**src/rtl/gsim_mat_fetch.sv**
```systemverilog
// Fetch stage for the Gauss-Seidel solver: streams N matrices (17 words each) from matrix memory
// into a small credit-limited FIFO and out over a valid/ready stream tagged with word/matrix index.
module gsim_mat_fetch #(
    parameter int ADDR_W     = 10,
    parameter int DATA_W     = 256,
    parameter int WPM        = 17,
    parameter int FIFO_DEPTH = 4
) (
    input  logic              i_clk,
    input  logic              i_rst_n,
    input  logic              i_start,
    input  logic [4:0]        i_matrix_num,
    output logic              o_busy,
    output logic              o_done,
    output logic              o_err,
    output logic              o_mem_rreq,
    output logic [ADDR_W-1:0] o_mem_addr,
    input  logic              i_mem_rrdy,
    input  logic [DATA_W-1:0] i_mem_dout,
    input  logic              i_mem_dout_vld,
    output logic              o_word_vld,
    output logic [DATA_W-1:0] o_word_data,
    output logic [4:0]        o_word_idx,
    output logic              o_word_last,
    output logic [4:0]        o_mat_idx,
    input  logic              i_word_rdy
);

    localparam int PTR_W = $clog2(FIFO_DEPTH);
    localparam int CNT_W = PTR_W + 1;

    typedef enum logic [1:0] {
        ST_IDLE  = 2'd0,
        ST_FETCH = 2'd1,
        ST_DRAIN = 2'd2,
        ST_DONE  = 2'd3
    } state_t;

    state_t              state_r;
    state_t              state_s;
    logic [ADDR_W-1:0]   issued_r;
    logic [ADDR_W-1:0]   total_r;
    logic [ADDR_W-1:0]   total_s;
    logic [CNT_W-1:0]    outst_r;
    logic [CNT_W-1:0]    fifo_cnt_r;
    logic [PTR_W-1:0]    wr_ptr_r;
    logic [PTR_W-1:0]    rd_ptr_r;
    logic [DATA_W-1:0]   mem_r [FIFO_DEPTH];
    logic [4:0]          word_idx_r;
    logic [4:0]          mat_idx_r;
    logic                done_r;
    logic                err_r;

    logic                start_ok_s;
    logic                credit_s;
    logic                rreq_s;
    logic                req_acc_s;
    logic                push_s;
    logic                pop_s;

    assign start_ok_s = i_start && (state_r == ST_IDLE);
    assign total_s    = ADDR_W'(i_matrix_num) * ADDR_W'(WPM);
    // Reads in flight plus buffered words never exceed the FIFO depth, so no return can be lost.
    assign credit_s   = ({1'b0, outst_r} + {1'b0, fifo_cnt_r}) < (CNT_W + 1)'(FIFO_DEPTH);
    assign rreq_s     = (state_r == ST_FETCH) && (issued_r < total_r) && credit_s;
    assign req_acc_s  = rreq_s && i_mem_rrdy;
    assign push_s     = i_mem_dout_vld && (outst_r != CNT_W'(0));
    assign pop_s      = (fifo_cnt_r != CNT_W'(0)) && i_word_rdy;

    // Next-state decode for the fetch sequencer.
    always_comb begin
        state_s = state_r;
        case (state_r)
            ST_IDLE: begin
                if (start_ok_s) begin
                    if (i_matrix_num == 5'd0) begin
                        state_s = ST_DONE;
                    end else begin
                        state_s = ST_FETCH;
                    end
                end else begin
                    state_s = ST_IDLE;
                end
            end
            ST_FETCH: begin
                if (issued_r >= total_r) begin
                    state_s = ST_DRAIN;
                end else begin
                    state_s = ST_FETCH;
                end
            end
            ST_DRAIN: begin
                if ((outst_r == CNT_W'(0)) && (fifo_cnt_r == CNT_W'(0))) begin
                    state_s = ST_DONE;
                end else begin
                    state_s = ST_DRAIN;
                end
            end
            ST_DONE:  state_s = ST_IDLE;
            default:  state_s = ST_IDLE;
        endcase
    end

    // State register plus the done pulse and sticky error flag.
    always_ff @(posedge i_clk or negedge i_rst_n) begin
        if (!i_rst_n) begin
            state_r <= ST_IDLE;
            done_r  <= 1'b0;
            err_r   <= 1'b0;
        end else begin
            state_r <= state_s;
            done_r  <= (state_r == ST_DONE);
            if (i_mem_dout_vld && (outst_r == CNT_W'(0))) begin
                err_r <= 1'b1;
            end
        end
    end

    // Request address, target count and stream position counters.
    always_ff @(posedge i_clk or negedge i_rst_n) begin
        if (!i_rst_n) begin
            issued_r   <= '0;
            total_r    <= '0;
            word_idx_r <= 5'd0;
            mat_idx_r  <= 5'd0;
        end else if (start_ok_s) begin
            issued_r   <= '0;
            total_r    <= total_s;
            word_idx_r <= 5'd0;
            mat_idx_r  <= 5'd0;
        end else begin
            if (req_acc_s) begin
                issued_r <= issued_r + ADDR_W'(1);
            end
            if (pop_s) begin
                if (word_idx_r == 5'(WPM - 1)) begin
                    word_idx_r <= 5'd0;
                    mat_idx_r  <= mat_idx_r + 5'd1;
                end else begin
                    word_idx_r <= word_idx_r + 5'd1;
                end
            end
        end
    end

    // Outstanding-read and FIFO occupancy bookkeeping; simultaneous inc/dec cancel.
    always_ff @(posedge i_clk or negedge i_rst_n) begin
        if (!i_rst_n) begin
            outst_r    <= '0;
            fifo_cnt_r <= '0;
            wr_ptr_r   <= '0;
            rd_ptr_r   <= '0;
        end else begin
            case ({req_acc_s, push_s})
                2'b10:   outst_r <= outst_r + CNT_W'(1);
                2'b01:   outst_r <= outst_r - CNT_W'(1);
                default: outst_r <= outst_r;
            endcase
            case ({push_s, pop_s})
                2'b10:   fifo_cnt_r <= fifo_cnt_r + CNT_W'(1);
                2'b01:   fifo_cnt_r <= fifo_cnt_r - CNT_W'(1);
                default: fifo_cnt_r <= fifo_cnt_r;
            endcase
            if (push_s) begin
                wr_ptr_r <= wr_ptr_r + PTR_W'(1);
            end
            if (pop_s) begin
                rd_ptr_r <= rd_ptr_r + PTR_W'(1);
            end
        end
    end

    // FIFO storage, cleared on reset so the stream data output reads zero.
    always_ff @(posedge i_clk or negedge i_rst_n) begin
        if (!i_rst_n) begin
            for (int i = 0; i < FIFO_DEPTH; i++) begin
                mem_r[i] <= '0;
            end
        end else if (push_s) begin
            mem_r[wr_ptr_r] <= i_mem_dout;
        end
    end

    assign o_busy      = (state_r == ST_FETCH) || (state_r == ST_DRAIN);
    assign o_done      = done_r;
    assign o_err       = err_r;
    assign o_mem_rreq  = rreq_s;
    assign o_mem_addr  = issued_r;
    assign o_word_vld  = (fifo_cnt_r != CNT_W'(0));
    assign o_word_data = mem_r[rd_ptr_r];
    assign o_word_idx  = word_idx_r;
    assign o_word_last = (word_idx_r == 5'(WPM - 1));
    assign o_mat_idx   = mat_idx_r;

endmodule

```
**config.mk**
```make
export PLATFORM = asap7
export DESIGN_NAME = gsim_mat_fetch
export DESIGN_NICKNAME = d
export VERILOG_FILES = /design/src/rtl/gsim_mat_fetch.sv
export SDC_FILE = /design/constraint.sdc
export NUM_CORES = 1
export LEC_CHECK = 0
export BUFFER_PORTS_ARGS = -buffer_cell BUFx3_ASAP7_75t_R
export CAP_MARGIN = 10
export CORE_MARGIN = 0.75
export CORE_UTILIZATION = 60
export CORNER = BC
export CTS_CLUSTER_DIAMETER = 5
export DETAILED_ROUTE_END_ITERATION = 8
export PLACE_DENSITY = 0.82
export SYNTH_ARGS = -nofsm -noshare
export SYNTH_HDL_FRONTEND = slang
export SYNTH_SLANG_ARGS = --single-unit
```
**constraint.sdc**
```tcl
# times in ps, capacitances in fF
create_clock -name i_clk -period 290 [get_ports i_clk]
set_clock_uncertainty 20 [all_clocks]
set_input_delay 29 -clock i_clk [delete_from_list [all_inputs] [get_ports i_clk]]
set_output_delay 29 -clock i_clk [all_outputs]
set_load 0.5 [all_outputs]
```
# Word level (Yosys, flattened, before mapping)
# Cells that the tools add are included.
# word_totals
reg_bits	1068
word_cells	85
# op_classes
mux	21
order_cmp	6
n_bitwise	2
add_sub_neg	10
n_eq_ne	8
n_mul	1
n_reduce_logical	22
# ops
op	count
bitwise mux 1024 bit	1
two-way mux 256 bit	3
binary-select mux 256 bit (select 2 bit)	1
demux 256 bit (select 2 bit)	1
two-way mux 5 bit	6
two-way mux 10 bit	2
case mux 3 bit (2 select lines)	2
adder 10 x 1 -> 10 bit, second input constant	1
adder 5 x 1 -> 5 bit, second input constant	2
>= comparator 10 bit	1
< comparator 10 bit	1
multiplier 5 x 5 -> 10 bit, second input constant	1
nonzero test 2 bit	5
logical AND 1 bit	9
equality test 2 bit, second input constant	4
case mux 2 bit (4 select lines)	1
adder 3 x 1 -> 3 bit, second input constant	2
equality test 2 x 1 -> 1 bit, second input constant	3
>= comparator 3 bit, second input constant	2
logical NOT 3 bit	2
two-way mux 2 bit	3
NOT 2 -> 3 bit	2
nonzero test 3 bit	2
subtractor 3 x 1 -> 3 bit, second input constant	2
other kinds (10)	11

# Depth between registers and ports, before layout
# Gate-level depths: netlist of the first run.
# logic_depth
ltp_word	6
mapped_depth	9
ltp_nobuf	7

# Worst setup path after synthesis of the first run
# No wires, ideal clock.
# synth_timing
path_type	reg2reg
from	register outst_r[1]
to	register mem_r[100] (netlist bit)
arrival_ps	212.0
path_buffers	2
setup_slack_ps	43.2
path_stages_with_launch	8
path_cell_list	DFFASRHQNx1 > NAND3x2 > AND2x2 > AND3x1 > BUFx2 > BUFx2 > AND2x2 > AO21x1
# synth_between
elab_chain_cells	2
# synth_lines
element	line	text
start, declared	44	logic [CNT_W-1:0] outst_r;
start signal, assigned	155	2'b10: outst_r <= outst_r + CNT_W'(1);
start signal, assigned	156	2'b01: outst_r <= outst_r - CNT_W'(1);
start signal, assigned	157	default: outst_r <= outst_r;
nonzero test 3 bit	67	assign push_s = i_mem_dout_vld && (outst_r != CNT_W'(0));
logical AND 1 bit	67	
end signal, assigned by index	180	mem_r[wr_ptr_r] <= i_mem_dout;
end, declared	48	logic [DATA_W-1:0] mem_r [FIFO_DEPTH];
# Every way passes these cells.
# A chain may end at the register's enable or synchronous reset.

# Final worst setup path of the first run
# layout_timing
from	register rd_ptr_r[1]
to	output port o_word_data[39]
# layout_between
elab_chain_cells	4
# layout_lines
element	line	text
start, declared	47	logic [PTR_W-1:0] rd_ptr_r;
start signal, assigned	168	rd_ptr_r <= rd_ptr_r + PTR_W'(1);
NOT 2 -> 3 bit (not written as such)	190	assign o_word_data = mem_r[rd_ptr_r];
binary-select mux 256 bit (select 2 bit)	190	
two-way mux 256 bit (not written as such) (2 in a row)	190	
end, declared	22	output logic [DATA_W-1:0] o_word_data,
# Every way passes these cells. The select of a mux whose other input is x is not followed.

==> results by group, run 1 <==
Outcome
  • Result of the run: finished with violations
  • Failing checks: negative setup slack

Layout
  • Fill cells: between 3000 and 4000
  • Most frequent cells in the layout: BUFx2_ASAP7_75t_R (1851), AO21x1_ASAP7_75t_R (1540), DFFASRHQNx1_ASAP7_75t_R (1068), TIEHIx1_ASAP7_75t_R (1068), NOR2x1_ASAP7_75t_R (760)
  • Final Util: 86.5%
  • Diodes inserted: 0
  • Net count, final: ~9300
  • Area of all sequential standard cells: about 400 um^2
  • Post-route insts no fill: 9493
  • Most common library cell in the layout ignoring fill and taps: BUFx2_ASAP7_75t_R
  • Post-route cell area: roughly 0.0011 mm^2
  • Share of layout cells above drive strength 1: a little over two fifths
  • Relative area change from synthesis to final layout: 42.6%
  • Area of combinational cells with multiple inputs: 321 um^2

STA
  • RSZ-0062 raised after global routing: yes
  • Achievable Freq: 2830 MHz
  • Final period util: 122%
  • Setup tns final: -12192 ps
  • Worst slew margin relative to its limit: a little under a quarter
  • Fin worst setup slack: -63.8 ps
  • Transition time at the pin with the least slew margin: 244 ps
  • Final max-slew violation count: 0
  • Final critical-path required period: 354 ps
  • Count of endpoints failing setup in the final report: approximately 280
  • Hold Slack: between 3 and 4 ps
  • Hold Fails Final Rpt: 0

CTS
  • Source-to-sink clock delay at the later pin of the worst-skew pair: between 90 and 100 ps
  • CTS tree: built
  • Number of H-tree levels: 4
  • Clk root buf: BUFx8_ASAP7_75t_R
  • Clock buffer count from CTS: between 100 and 150
  • Clock-pin slew reported for the worst setup and hold paths after clock tree synthesis: about 11 ps
  • Clk buf depth: 3
  • Clock tree sinks: 1068

Worst setup path
  • Critical register-to-register path startpoint: outst_r[2]
  • Slack of the worst reg-to-reg path: -13 ps
  • Worst setup path endpoint: o_word_data[39]
  • Maximum fanout count along the critical path: 63
  • Highest cell delay on the worst timing path: between 40 and 50 ps
  • Crit path DAT: between 300 and 400 ps
  • Reg-to-reg critical path endpoint: mem_r[564]
  • Number of cells on the worst reg-to-reg path: 7
  • Count of buffering cells on the critical path with inverters included: 4
  • Gate family responsible for the most delay along the worst path: buffers and inverters
  • CP Launch Point: rd_ptr_r[1]
  • Critical Path Slowest Stage Cell: DFFASRHQNx1_ASAP7_75t_R
  • Cell-by-cell trace of the critical path: BUFx6f, BUFx12f, BUFx12f, AO21x1, BUFx3
  • Depth of the critical timing path with buffers and inverters included: 5
  • Most frequent cell on the critical path: BUFx12f_ASAP7_75t_R
  • Crit path kind: reg2out
  • Type of element launching the critical path: flip-flop
  • CP Data Required Time: 241 ps
  • Element type at the critical path end: output port

Synthesis
  • Flip-flop cell with the highest count after synthesis: DFFASRHQNx1_ASAP7_75t_R
  • Number of synthesized register bits: ~1100
  • Number of distinct library cell variants in the gate-level netlist after synthesis: 35
  • Number of instances in the synthesized netlist: about 5500
  • Average footprint of a synthesized cell: between 0.1 and 0.15 um^2
  • Sequential-to-total area share from yosys stat: 52.2%
  • YS warnings: 1
  • Async S/R FF share, synth: between 90% and 100%
  • Synthesized cell area: 776 um^2

Drt
  • Average routed wire per standard cell: 3.09 um
  • First-pass iteration count of the detailed router: 5
  • Iteration-0 DRC Markers: 2545
  • Number of remaining DRC errors: 0
  • Detail Route Antenna Nets: 0
  • Sum of routed wire length over all layers: slightly below 30000 um
  • Vias per cell: 8.07
  • Total via count after detailed routing: around 77000

Die
  • Ports: about 550
  • Number of rows created at floorplan: roughly 130
  • Placeable core region: around 0.0013 mm^2
  • Initial Util: 60.6%
  • Die height: 37.5 um
  • Die outline area: between 0.001 and 0.0015 mm^2
  • Die X-Extent: about 37 um

GRT
  • All-layer global routing usage: approximately a fifth
  • First-pass GRT wire length: approximately 36000 um
  • Global route total overflow: 0
  • Via count of the first global-routing pass: around 64000
  • Largest net degree at the start of global routing: slightly above 90

Place
  • Placed Instance Area: 876 um^2
  • Routability congestion estimate from global placement: roughly 0.57
  • Number of I/O port buffers: ~550
  • Pre-CTS worst setup slack: 21.7 ps
  • Half-perimeter wire length after detailed placement: around 12000 um
  • Inst Count DP: between 7000 and 8000

Power and ir drop
  • Share of total power in sequential cells: between 20 and 30%
  • Combinational Power Share: around half
  • Max rail drop VDD: 13600 uV
  • Power density over the cells: 36500 mW/mm^2
  • Clock power frac: between 20% and 30%
  • Net switching component of the power: 14.7 mW
  • Sw Share: ~36%
  • Total power: 40.4 mW
  • Leak: around 600 nW
  • Internal power: 25.7 mW

Min path
  • Path type of the worst min-delay path: in2reg
  • Startpoint of the tightest hold check path: i_mem_dout[247]

Job
  • Number of max-capacitance violations reported: 0
==> logic make-up after synthesis <==
family | share of synthesized area, %
buffers and inverters | 7.06
adders and majority gates | 0.0338
DFF | 52.2
xor gates and xnor gates | 0.415
other | 0.00564
and+or+nand+nor | 18.3
AOI/OAI and AO/OA | 22.1
==> worst reg2reg max path, delay by kind of cell (launching register included) <==
family,cells,stage delay [ps]
buffers and inverters,2,47
and+or+nand+nor,4,145
DFF,1,59
AOI/OAI and AO/OA,1,21
==> worst min-delay path by stage <==
stage                    endpoint  slack (ps)  depth (start not counted)
floorplan           fifo_cnt_r[0]          -8                          0
global placement        mem_r[44]          14                          1
detailed placement      mem_r[44]          13                          1
CTS                    mem_r[323]         -73                          2
global route           mem_r[461]          -2                          8
finish                 mem_r[759]           3                          8
==> metal layers <==
| metal | wire [um] | GRT usage (%) | vias up |
|---|---|---|---|
| M1 | - | - | 23900 |
| M2 | 6510 | 42.2 | 38800 |
| M3 | 15100 | 43.5 | 11900 |
| M4 | 5680 | 6.14 | 1988 |
| M5 | 1940 | 6.03 | 55 |
| M6 | 27 | 0.00444 | 22 |
| M7 | 57 | 0.127 | - |
==> registers in the layout, summed over array words and instances (netlist names) <==
| register | count |
|---|---|
| rd_ptr_r | 2 |
| fifo_cnt_r | 3 |
| o_mem_addr | 10 |
| mem_r | 1024 |
| wr_ptr_r | 2 |
| o_done | 1 |
| o_err | 1 |
| o_word_idx | 5 |
| o_mat_idx | 5 |
| state_r | 2 |
| outst_r | 3 |
| total_r | 10 |
==> power by group through the flow <==
stage          Sequential (mW)  Clock (mW)  Combinational, mW
6_report                  11.3        8.90               20.2
3_5_place_dp              11.1           0               15.6
2_1_floorplan             10.9           0               11.9
3_3_place_gp              11.0           0               15.5
4_1_cts                   11.0        8.71               17.7
5_1_grt                   11.4        9.02               20.5
==> cells in the mapped netlist (all sizes together), types with 7 or more instances <==
library cell | number | area share [%]
AND2 | 524 | 5.9
AND3 | 16 | 0.18
AO21 | 1546 | 17
AOI21 | 10 | 0.15
BUF | 403 | 3.9
DFFASRHQN | 1068 | 52
INV | 552 | 3.1
NAND2 | 265 | 3.0
NOR2 | 777 | 8.8
OA21 | 15 | 0.20
OA211 | 265 | 4.0
OAI21 | 7 | 0.11
OR2 | 8 | 0.090
OR3 | 11 | 0.12
XNOR2 | 18 | 0.37
==> cell type report <==
cell class	instances	area share, %
inverters	552	2.20
multi-input cells	3490	29.0
tie cells	1068	4.22
flip-flops and latches	1068	36.6
clock inverters	73	0.784
repair buffers	2708	21.1
repair inverters	3	0.0250
clock buffers	200	5.18
well taps	331	0.872
==> repair_timing <==
action                                  4_1_cts  5_1_grt
cloned                                       27       60
endpoints found under the setup margin      257      274
setup buffers                                10       26
endpoints found under the hold margin      2029      257
pin swaps                                     0       60
hold buffers                               1517      324
Power figures use the tool's default switching activity.
==> run 2, diff against run 1 <==
--- a/config.mk
+++ b/config.mk
@@ -5,6 +5,7 @@
 export SDC_FILE = /design/constraint.sdc
 export NUM_CORES = 1
 export LEC_CHECK = 0
+export ABC_AREA = 0
 export BUFFER_PORTS_ARGS = -buffer_cell BUFx3_ASAP7_75t_R
 export CAP_MARGIN = 10
 export CORE_MARGIN = 0.75
@@ -13,6 +14,7 @@
 export CTS_CLUSTER_DIAMETER = 5
 export DETAILED_ROUTE_END_ITERATION = 8
 export PLACE_DENSITY = 0.82
+export SKIP_CTS_REPAIR_TIMING = 1
 export SYNTH_ARGS = -nofsm -noshare
 export SYNTH_HDL_FRONTEND = slang
 export SYNTH_SLANG_ARGS = --single-unit
==> run 2 against run 1 <==
Effect of this change: fmax decreased by 1.1%; power decreased by 6.2%; critical path depth unchanged; the flow finishes with violations (negative hold slack, negative setup slack); non-clock buffer count decreased by 374; global-route usage decreased by 4.9 points; cell count decreased by 4.0%; final area decreased by 3.5%; flip-flop and latch count unchanged; via count decreased by 10%; register-to-register slack improved by 11 ps; first-iteration DRC count decreased by 28%; critical path type unchanged.
==> results by group, run 2 (synthesis results as in run 1) <==
Place
  • Number of I/O port buffers: 548 (unchanged)
  • Pre-CTS worst setup slack: 21.7 ps (unchanged)
  • Inst Count DP: 7259 (unchanged)
  • Routability congestion estimate from global placement: 0.566 (unchanged)
  • Half-perimeter wire length after detailed placement: 11700 um (unchanged)
  • Placed Instance Area: 876 um^2 (unchanged)

Worst setup path
  • Highest cell delay on the worst timing path: 48 ps (+5 ps)
  • Type of element launching the critical path: flip-flop
  • Slack of the worst reg-to-reg path: -2 ps (+11 ps)
  • Crit path DAT: 309 ps (+4 ps)
  • Critical register-to-register path startpoint: outst_r[0]
  • Number of cells on the worst reg-to-reg path: 6 (-1)
  • Maximum fanout count along the critical path: 63 (unchanged)
  • Count of buffering cells on the critical path with inverters included: 3 (-1)
  • Element type at the critical path end: output port
  • Gate family responsible for the most delay along the worst path: buffers and inverters
  • CP Data Required Time: 241 ps (about the same)
  • Cell-by-cell trace of the critical path: BUFx10, BUFx24, OA211x2, AO21x1, BUFx3
  • Critical Path Slowest Stage Cell: DFFASRHQNx1_ASAP7_75t_R
  • Reg-to-reg critical path endpoint: mem_r[804]
  • Crit path kind: reg2out

CTS
  • Clk root buf: BUFx8_ASAP7_75t_R
  • Clock buffer count from CTS: 148 (unchanged)
  • CTS tree: built
  • Clk buf depth: 3 (unchanged)
  • Clock-pin slew reported for the worst setup and hold paths after clock tree synthesis: 8 ps (-3 ps)
  • Number of H-tree levels: 4 (unchanged)
  • Source-to-sink clock delay at the later pin of the worst-skew pair: 94 ps (about the same)
  • Clock tree sinks: 1068 (unchanged)

STA
  • Worst slew margin relative to its limit: 35.6% (+12 points)
  • Transition time at the pin with the least slew margin: 206 ps (-37.9 ps)
  • Hold Fails Final Rpt: 140 (+140)
  • Final period util: 123% (+1.3 points)
  • Achievable Freq: 2800 MHz (-1.1%)
  • Hold Slack: -65.6 ps (-68.9 ps)
  • Final critical-path required period: 358 ps (+3.75 ps)
  • RSZ-0062 raised after global routing: yes
  • Fin worst setup slack: -67.6 ps (-3.75 ps)
  • Setup tns final: -12483 ps (-291 ps)
  • Final max-slew violation count: 0 (unchanged)
  • Count of endpoints failing setup in the final report: 279 (+0.72%)

Drt
  • Sum of routed wire length over all layers: 23600 um (-20%)
  • Detail Route Antenna Nets: 0 (unchanged)
  • Average routed wire per standard cell: 2.58 um (-16%)
  • Vias per cell: 7.52 (-6.8%)
  • First-pass iteration count of the detailed router: 7 (+2)
  • Number of remaining DRC errors: 0 (unchanged)
  • Iteration-0 DRC Markers: 1837 (-28%)
  • Total via count after detailed routing: 68600 (-10%)

Die
  • Die height: 37.5 um (unchanged)
  • Number of rows created at floorplan: 132 (unchanged)
  • Ports: 549 (unchanged)
  • Placeable core region: 0.00128 mm^2 (unchanged)
  • Die X-Extent: 37.5 um (unchanged)
  • Die outline area: 0.00140 mm^2 (unchanged)
  • Initial Util: 60.6% (unchanged)

Layout
  • Max reg flops: 1024 (unchanged)
  • Most frequent cells in the layout: AO21x1_ASAP7_75t_R (1545), BUFx2_ASAP7_75t_R (1532), DFFASRHQNx1_ASAP7_75t_R (1068), TIEHIx1_ASAP7_75t_R (1068), NOR2x1_ASAP7_75t_R (773)
  • Relative area change from synthesis to final layout: 37.6%
  • Net count, final: 8931 (-4.0%)
  • Post-route cell area: 0.00107 mm^2 (-3.5%)
  • Area of all sequential standard cells: 405 um^2 (unchanged)
  • Post-route insts no fill: 9118 (-4.0%)
  • Most common library cell in the layout ignoring fill and taps: AO21x1_ASAP7_75t_R
  • Fill cells: 3933 (+25%)
  • Diodes inserted: 0 (unchanged)
  • Share of layout cells above drive strength 1: 39.7% (-2.9 points)
  • Register name with the most flops: mem_r
  • Area of combinational cells with multiple inputs: 319 um^2 (-0.66%)

Min path
  • Startpoint of the tightest hold check path: i_mem_dout[58]
  • Path type of the worst min-delay path: in2reg
  • Worst Hold Path Cells: 2 (-6)
  • Endpoint, Worst Hold: mem_r[314]

GRT
  • Global route total overflow: 0 (unchanged)
  • First-pass GRT wire length: 27400 um (-23%)
  • Largest net degree at the start of global routing: 126 (+37%)
  • All-layer global routing usage: 15.1% (-4.9 points)
  • Via count of the first global-routing pass: 51600 (-20%)

Power and ir drop
  • Power density over the cells: 35500 mW/mm^2 (-2.8%)
  • Max rail drop VDD: 12400 uV (-9.2%)
  • Leak: 554 nW (-5.0%)
  • Total power: 37.9 mW (-6.2%)

Outcome
  • Failing checks: negative hold slack, negative setup slack
  • Result of the run: finished with violations

Job
  • Number of max-capacitance violations reported: 0 (unchanged)
run 2: worst max-delay path by stage:
stage	cells after the start	to	startpoint	slack [ps]
6_report	5	o_word_data[110]	rd_ptr_r[0]	-68
5_1_grt	7	o_word_data[151]	rd_ptr_r[0]	-77
4_1_cts	5	o_word_data[252]	rd_ptr_r[1]	-70
3_5_place_dp	6	mem_r[981]	outst_r[0]	22
3_3_place_gp	6	mem_r[809]	outst_r[0]	25
2_1_floorplan	7	mem_r[100]	outst_r[1]	43
run 2: metal layers:
layer  wire length, um  GRT usage (%)  vias up
M7                  10              0        -
M5                 967           3.78        9
M6                   2              0        4
M2                5960           35.7    36000
M3               12400           30.4     8474
M1                   -              -    23100
M4                4240           4.68      997
run 2: final cells by class:
type	count	share of cell area, %
Timing Repair Buffer	2334	18.5
Clock buffer	200	5.37
Timing Repair inverter	2	0.0137
Tie cell	1068	4.37
Clock inverter	73	0.812
Sequential cell	1068	37.9
Multi-Input combinational cell	3490	29.9
Inverter	552	2.27
Tap cell	331	0.904
run 2: per-stage QoR:
stage / util, % / hold slack [ps]
floorplan: - / -7.90
global placement: 68.4 / 13.8
detailed placement: 68.4 / 12.8
CTS: 73.6 / -90.8
global route: 83.4 / -71.6
finish: 83.4 / -65.6
run 2: where the power goes:
| group | internal [mW] | leakage [nW] | total [mW] | switching (mW) |
|---|---|---|---|---|
| logic | 9.60 | 369 | 17.9 | 8.33 |
| clock network | 5.72 | 63.3 | 8.80 | 3.08 |
| registers | 9.30 | 122 | 11.2 | 1.85 |
| total | 24.6 | 554 | 37.9 | 13.3 |
run 2: worst register-to-register path: stages (launching register included):
cell,delay (ps)
DFFASRHQNx1_ASAP7_75t_R,56
NAND3x2_ASAP7_75t_R,20
AND2x2_ASAP7_75t_R,27
AND3x4_ASAP7_75t_R,49
BUFx6f_ASAP7_75t_R,50
AND2x2_ASAP7_75t_R,38
AO21x1_ASAP7_75t_R,13
==> run 3, diff against run 2 <==
--- a/config.mk
+++ b/config.mk
@@ -5,15 +5,16 @@
 export SDC_FILE = /design/constraint.sdc
 export NUM_CORES = 1
 export LEC_CHECK = 0
-export ABC_AREA = 0
 export BUFFER_PORTS_ARGS = -buffer_cell BUFx3_ASAP7_75t_R
-export CAP_MARGIN = 10
+export CAP_MARGIN = 20
+export CELL_PAD_IN_SITES_DETAIL_PLACEMENT = 0
+export CELL_PAD_IN_SITES_GLOBAL_PLACEMENT = 1
 export CORE_MARGIN = 0.75
-export CORE_UTILIZATION = 60
+export CORE_UTILIZATION = 49
 export CORNER = BC
 export CTS_CLUSTER_DIAMETER = 5
 export DETAILED_ROUTE_END_ITERATION = 8
-export PLACE_DENSITY = 0.82
+export PLACE_DENSITY_LB_ADDON = 0.1
 export SKIP_CTS_REPAIR_TIMING = 1
 export SYNTH_ARGS = -nofsm -noshare
 export SYNTH_HDL_FRONTEND = slang
==> run 3 against run 2 <==
Effect of this change: the flow still finishes with violations (negative hold slack, negative setup slack); count of clock-buffer cells in the layout up 14; cell count up 1.1%; clock power up 4.3%; sequential power about the same; critical path depth up 4; via count down 7.6%; sequential share of layout area down 0.34 points; wire length down 13%; combinational power down 2%; global-route usage down 2.1 points; non-clock buffer count up 43; critical path type unchanged.
==> results by group, run 3 (synthesis results as in run 1) <==
Outcome
  • Result of the run: finished with violations
  • Failing checks: negative hold slack, negative setup slack

Worst setup path
  • Slack of the worst reg-to-reg path: -16 ps (-13 ps)
  • Type of element launching the critical path: flip-flop
  • Crit path kind: reg2out
  • Reg-to-reg critical path endpoint: mem_r[283]
  • Maximum fanout count along the critical path: 25 (-60%)
  • Critical register-to-register path startpoint: outst_r[2]
  • CP Data Required Time: 241 ps (about the same)
  • Number of cells on the worst reg-to-reg path: 6 (unchanged)
  • Crit path DAT: 301 ps (-7 ps)
  • Element type at the critical path end: output port

Layout
  • Net count, final: 8982 (+0.57%)
  • Post-route cell area: 0.00108 mm^2 (+0.89%)
  • Max reg flops: 1024 (unchanged)
  • Register name with the most flops: mem_r
  • Fill cells: 8319 (+110%)
  • Final Util: 68.3% (-15 points)
  • Post-route insts no fill: 9214 (+1.1%)
  • Most common library cell in the layout ignoring fill and taps: BUFx2_ASAP7_75t_R
  • Share of layout cells above drive strength 1: 40.2% (+0.53 points)
  • Relative area change from synthesis to final layout: 38.8%
  • Diodes inserted: 0 (unchanged)
  • Most frequent cells in the layout: BUFx2_ASAP7_75t_R (1550), AO21x1_ASAP7_75t_R (1534), DFFASRHQNx1_ASAP7_75t_R (1068), TIEHIx1_ASAP7_75t_R (1068), NOR2x1_ASAP7_75t_R (772)

Place
  • Half-perimeter wire length after detailed placement: 12400 um (+5.3%)
  • Inst Count DP: 7314 (+0.76%)
  • Number of I/O port buffers: 548 (unchanged)
  • Placed Instance Area: 878 um^2 (+0.22%)
  • Pre-CTS worst setup slack: 13.5 ps (-8.23 ps)
  • Routability congestion estimate from global placement: 0.559 (-1.1%)

Min path
  • Startpoint of the tightest hold check path: i_mem_dout[1]
  • Path type of the worst min-delay path: in2reg
  • Endpoint, Worst Hold: mem_r[513]
  • Worst Hold Path Cells: 2 (unchanged)

STA
  • Count of endpoints failing setup in the final report: 289 (+3.6%)
  • Transition time at the pin with the least slew margin: 249 ps (+43.4 ps)
  • Final critical-path required period: 350 ps (-7.17 ps)
  • Achievable Freq: 2850 MHz (+2.0%)
  • Final max-slew violation count: 0 (unchanged)
  • Final period util: 121% (-2.5 points)
  • Setup tns final: -12818 ps (-335 ps)
  • Worst slew margin relative to its limit: 22.1% (-14 points)
  • Fin worst setup slack: -60.4 ps (+7.17 ps)
  • RSZ-0062 raised after global routing: yes
  • Hold Slack: -64.5 ps (+1.14 ps)
  • Hold Fails Final Rpt: 107 (-24%)

Drt
  • Sum of routed wire length over all layers: 20400 um (-13%)
  • Wire length on M2: 7360 um (+24%)
  • Detail Route Antenna Nets: 0 (unchanged)
  • Length of routed M3 wiring: 10100 um (-18%)
  • M4 wire len: 2440 um (-43%)
  • Vias per cell: 6.88 (-8.5%)
  • Average routed wire per standard cell: 2.22 um (-14%)
  • Iteration-0 DRC Markers: 1327 (-28%)
  • First-pass iteration count of the detailed router: 5 (-2)
  • Total via count after detailed routing: 63400 (-7.6%)
  • Number of remaining DRC errors: 0 (unchanged)

Power and ir drop
  • Max rail drop VDD: 12100 uV (-2.6%)
  • Power density over the cells: 35000 mW/mm^2 (-1.3%)
  • Total power: 37.7 mW (-0.39%)
  • Leak: 560 nW (+1.2%)

CTS
  • Source-to-sink clock delay at the later pin of the worst-skew pair: 94 ps (about the same)
  • Clock tree sinks: 1068 (unchanged)
  • Clk buf depth: 3 (unchanged)
  • Clock buffer count from CTS: 158 (+6.8%)
  • Clock-pin slew reported for the worst setup and hold paths after clock tree synthesis: 8 ps (about the same)
  • Number of H-tree levels: 4 (unchanged)
  • Clk root buf: BUFx8_ASAP7_75t_R
  • CTS tree: built

Die
  • Ports: 549 (unchanged)
  • Placeable core region: 0.00158 mm^2 (+23%)
  • Die outline area: 0.00171 mm^2 (+22%)
  • Die height: 41.3 um (+10%)
  • Die X-Extent: 41.3 um (+10%)
  • Number of rows created at floorplan: 147 (+11%)
  • Initial Util: 49.2% (-11 points)

GRT
  • Via count of the first global-routing pass: 49800 (-3.4%)
  • Global route total overflow: 0 (unchanged)
  • All-layer global routing usage: 13.0% (-2.1 points)
  • First-pass GRT wire length: 28200 um (+2.7%)
  • Largest net degree at the start of global routing: 118 (-6.3%)

Job
  • Number of max-capacitance violations reported: 0 (unchanged)
run 3: how the worst max path moves through the flow:
stage | slack (ps) | to | depth (start not counted) | startpoint
2_1_floorplan | 43 | mem_r[100] | 7 | outst_r[1]
3_3_place_gp | 17 | mem_r[382] | 7 | outst_r[0]
3_5_place_dp | 14 | mem_r[382] | 7 | outst_r[0]
4_1_cts | -79 | o_word_data[121] | 7 | rd_ptr_r[0]
5_1_grt | -71 | o_word_data[41] | 9 | rd_ptr_r[0]
6_report | -60 | o_word_data[79] | 9 | rd_ptr_r[0]
run 3: routing by layer:
metal	track usage (%)	vias to the layer above	part of all wire (%)
M7	0	-	0
M3	24.5	4337	49
M6	0	0	0
M2	31.7	35300	36
M4	4.05	565	12
M5	4.05	0	2.7
M1	-	23200	-
run 3: final cells by class:
type                            count  area [um^2]  share of cell area (%)
Tap cell                          368         10.7                   0.996
Multi-Input combinational cell   3490          319                    29.6
Clock buffer                      214         60.7                    5.64
Tie cell                         1068         46.7                    4.34
Clock inverter                     77         9.97                   0.926
Timing Repair Buffer             2377          201                    18.7
Sequential cell                  1068          405                    37.6
Inverter                          552         24.2                    2.24
run 3: where the power goes:
part	internal [mW]	total (mW)	switching (mW)
clock network	6.07	9.18	3.11
registers	9.30	11.0	1.70
logic	9.67	17.5	7.87
run 3: critical path, cell delays in order (launching register included):
cell	delay [ps]
DFFASRHQNx1_ASAP7_75t_R	41
BUFx6f_ASAP7_75t_R	16
BUFx6f_ASAP7_75t_R	13
BUFx12f_ASAP7_75t_R	14
BUFx12f_ASAP7_75t_R	17
BUFx12f_ASAP7_75t_R	21
NAND2x1_ASAP7_75t_R	7
OA211x2_ASAP7_75t_R	26
AO21x1_ASAP7_75t_R	17
BUFx3_ASAP7_75t_R	13
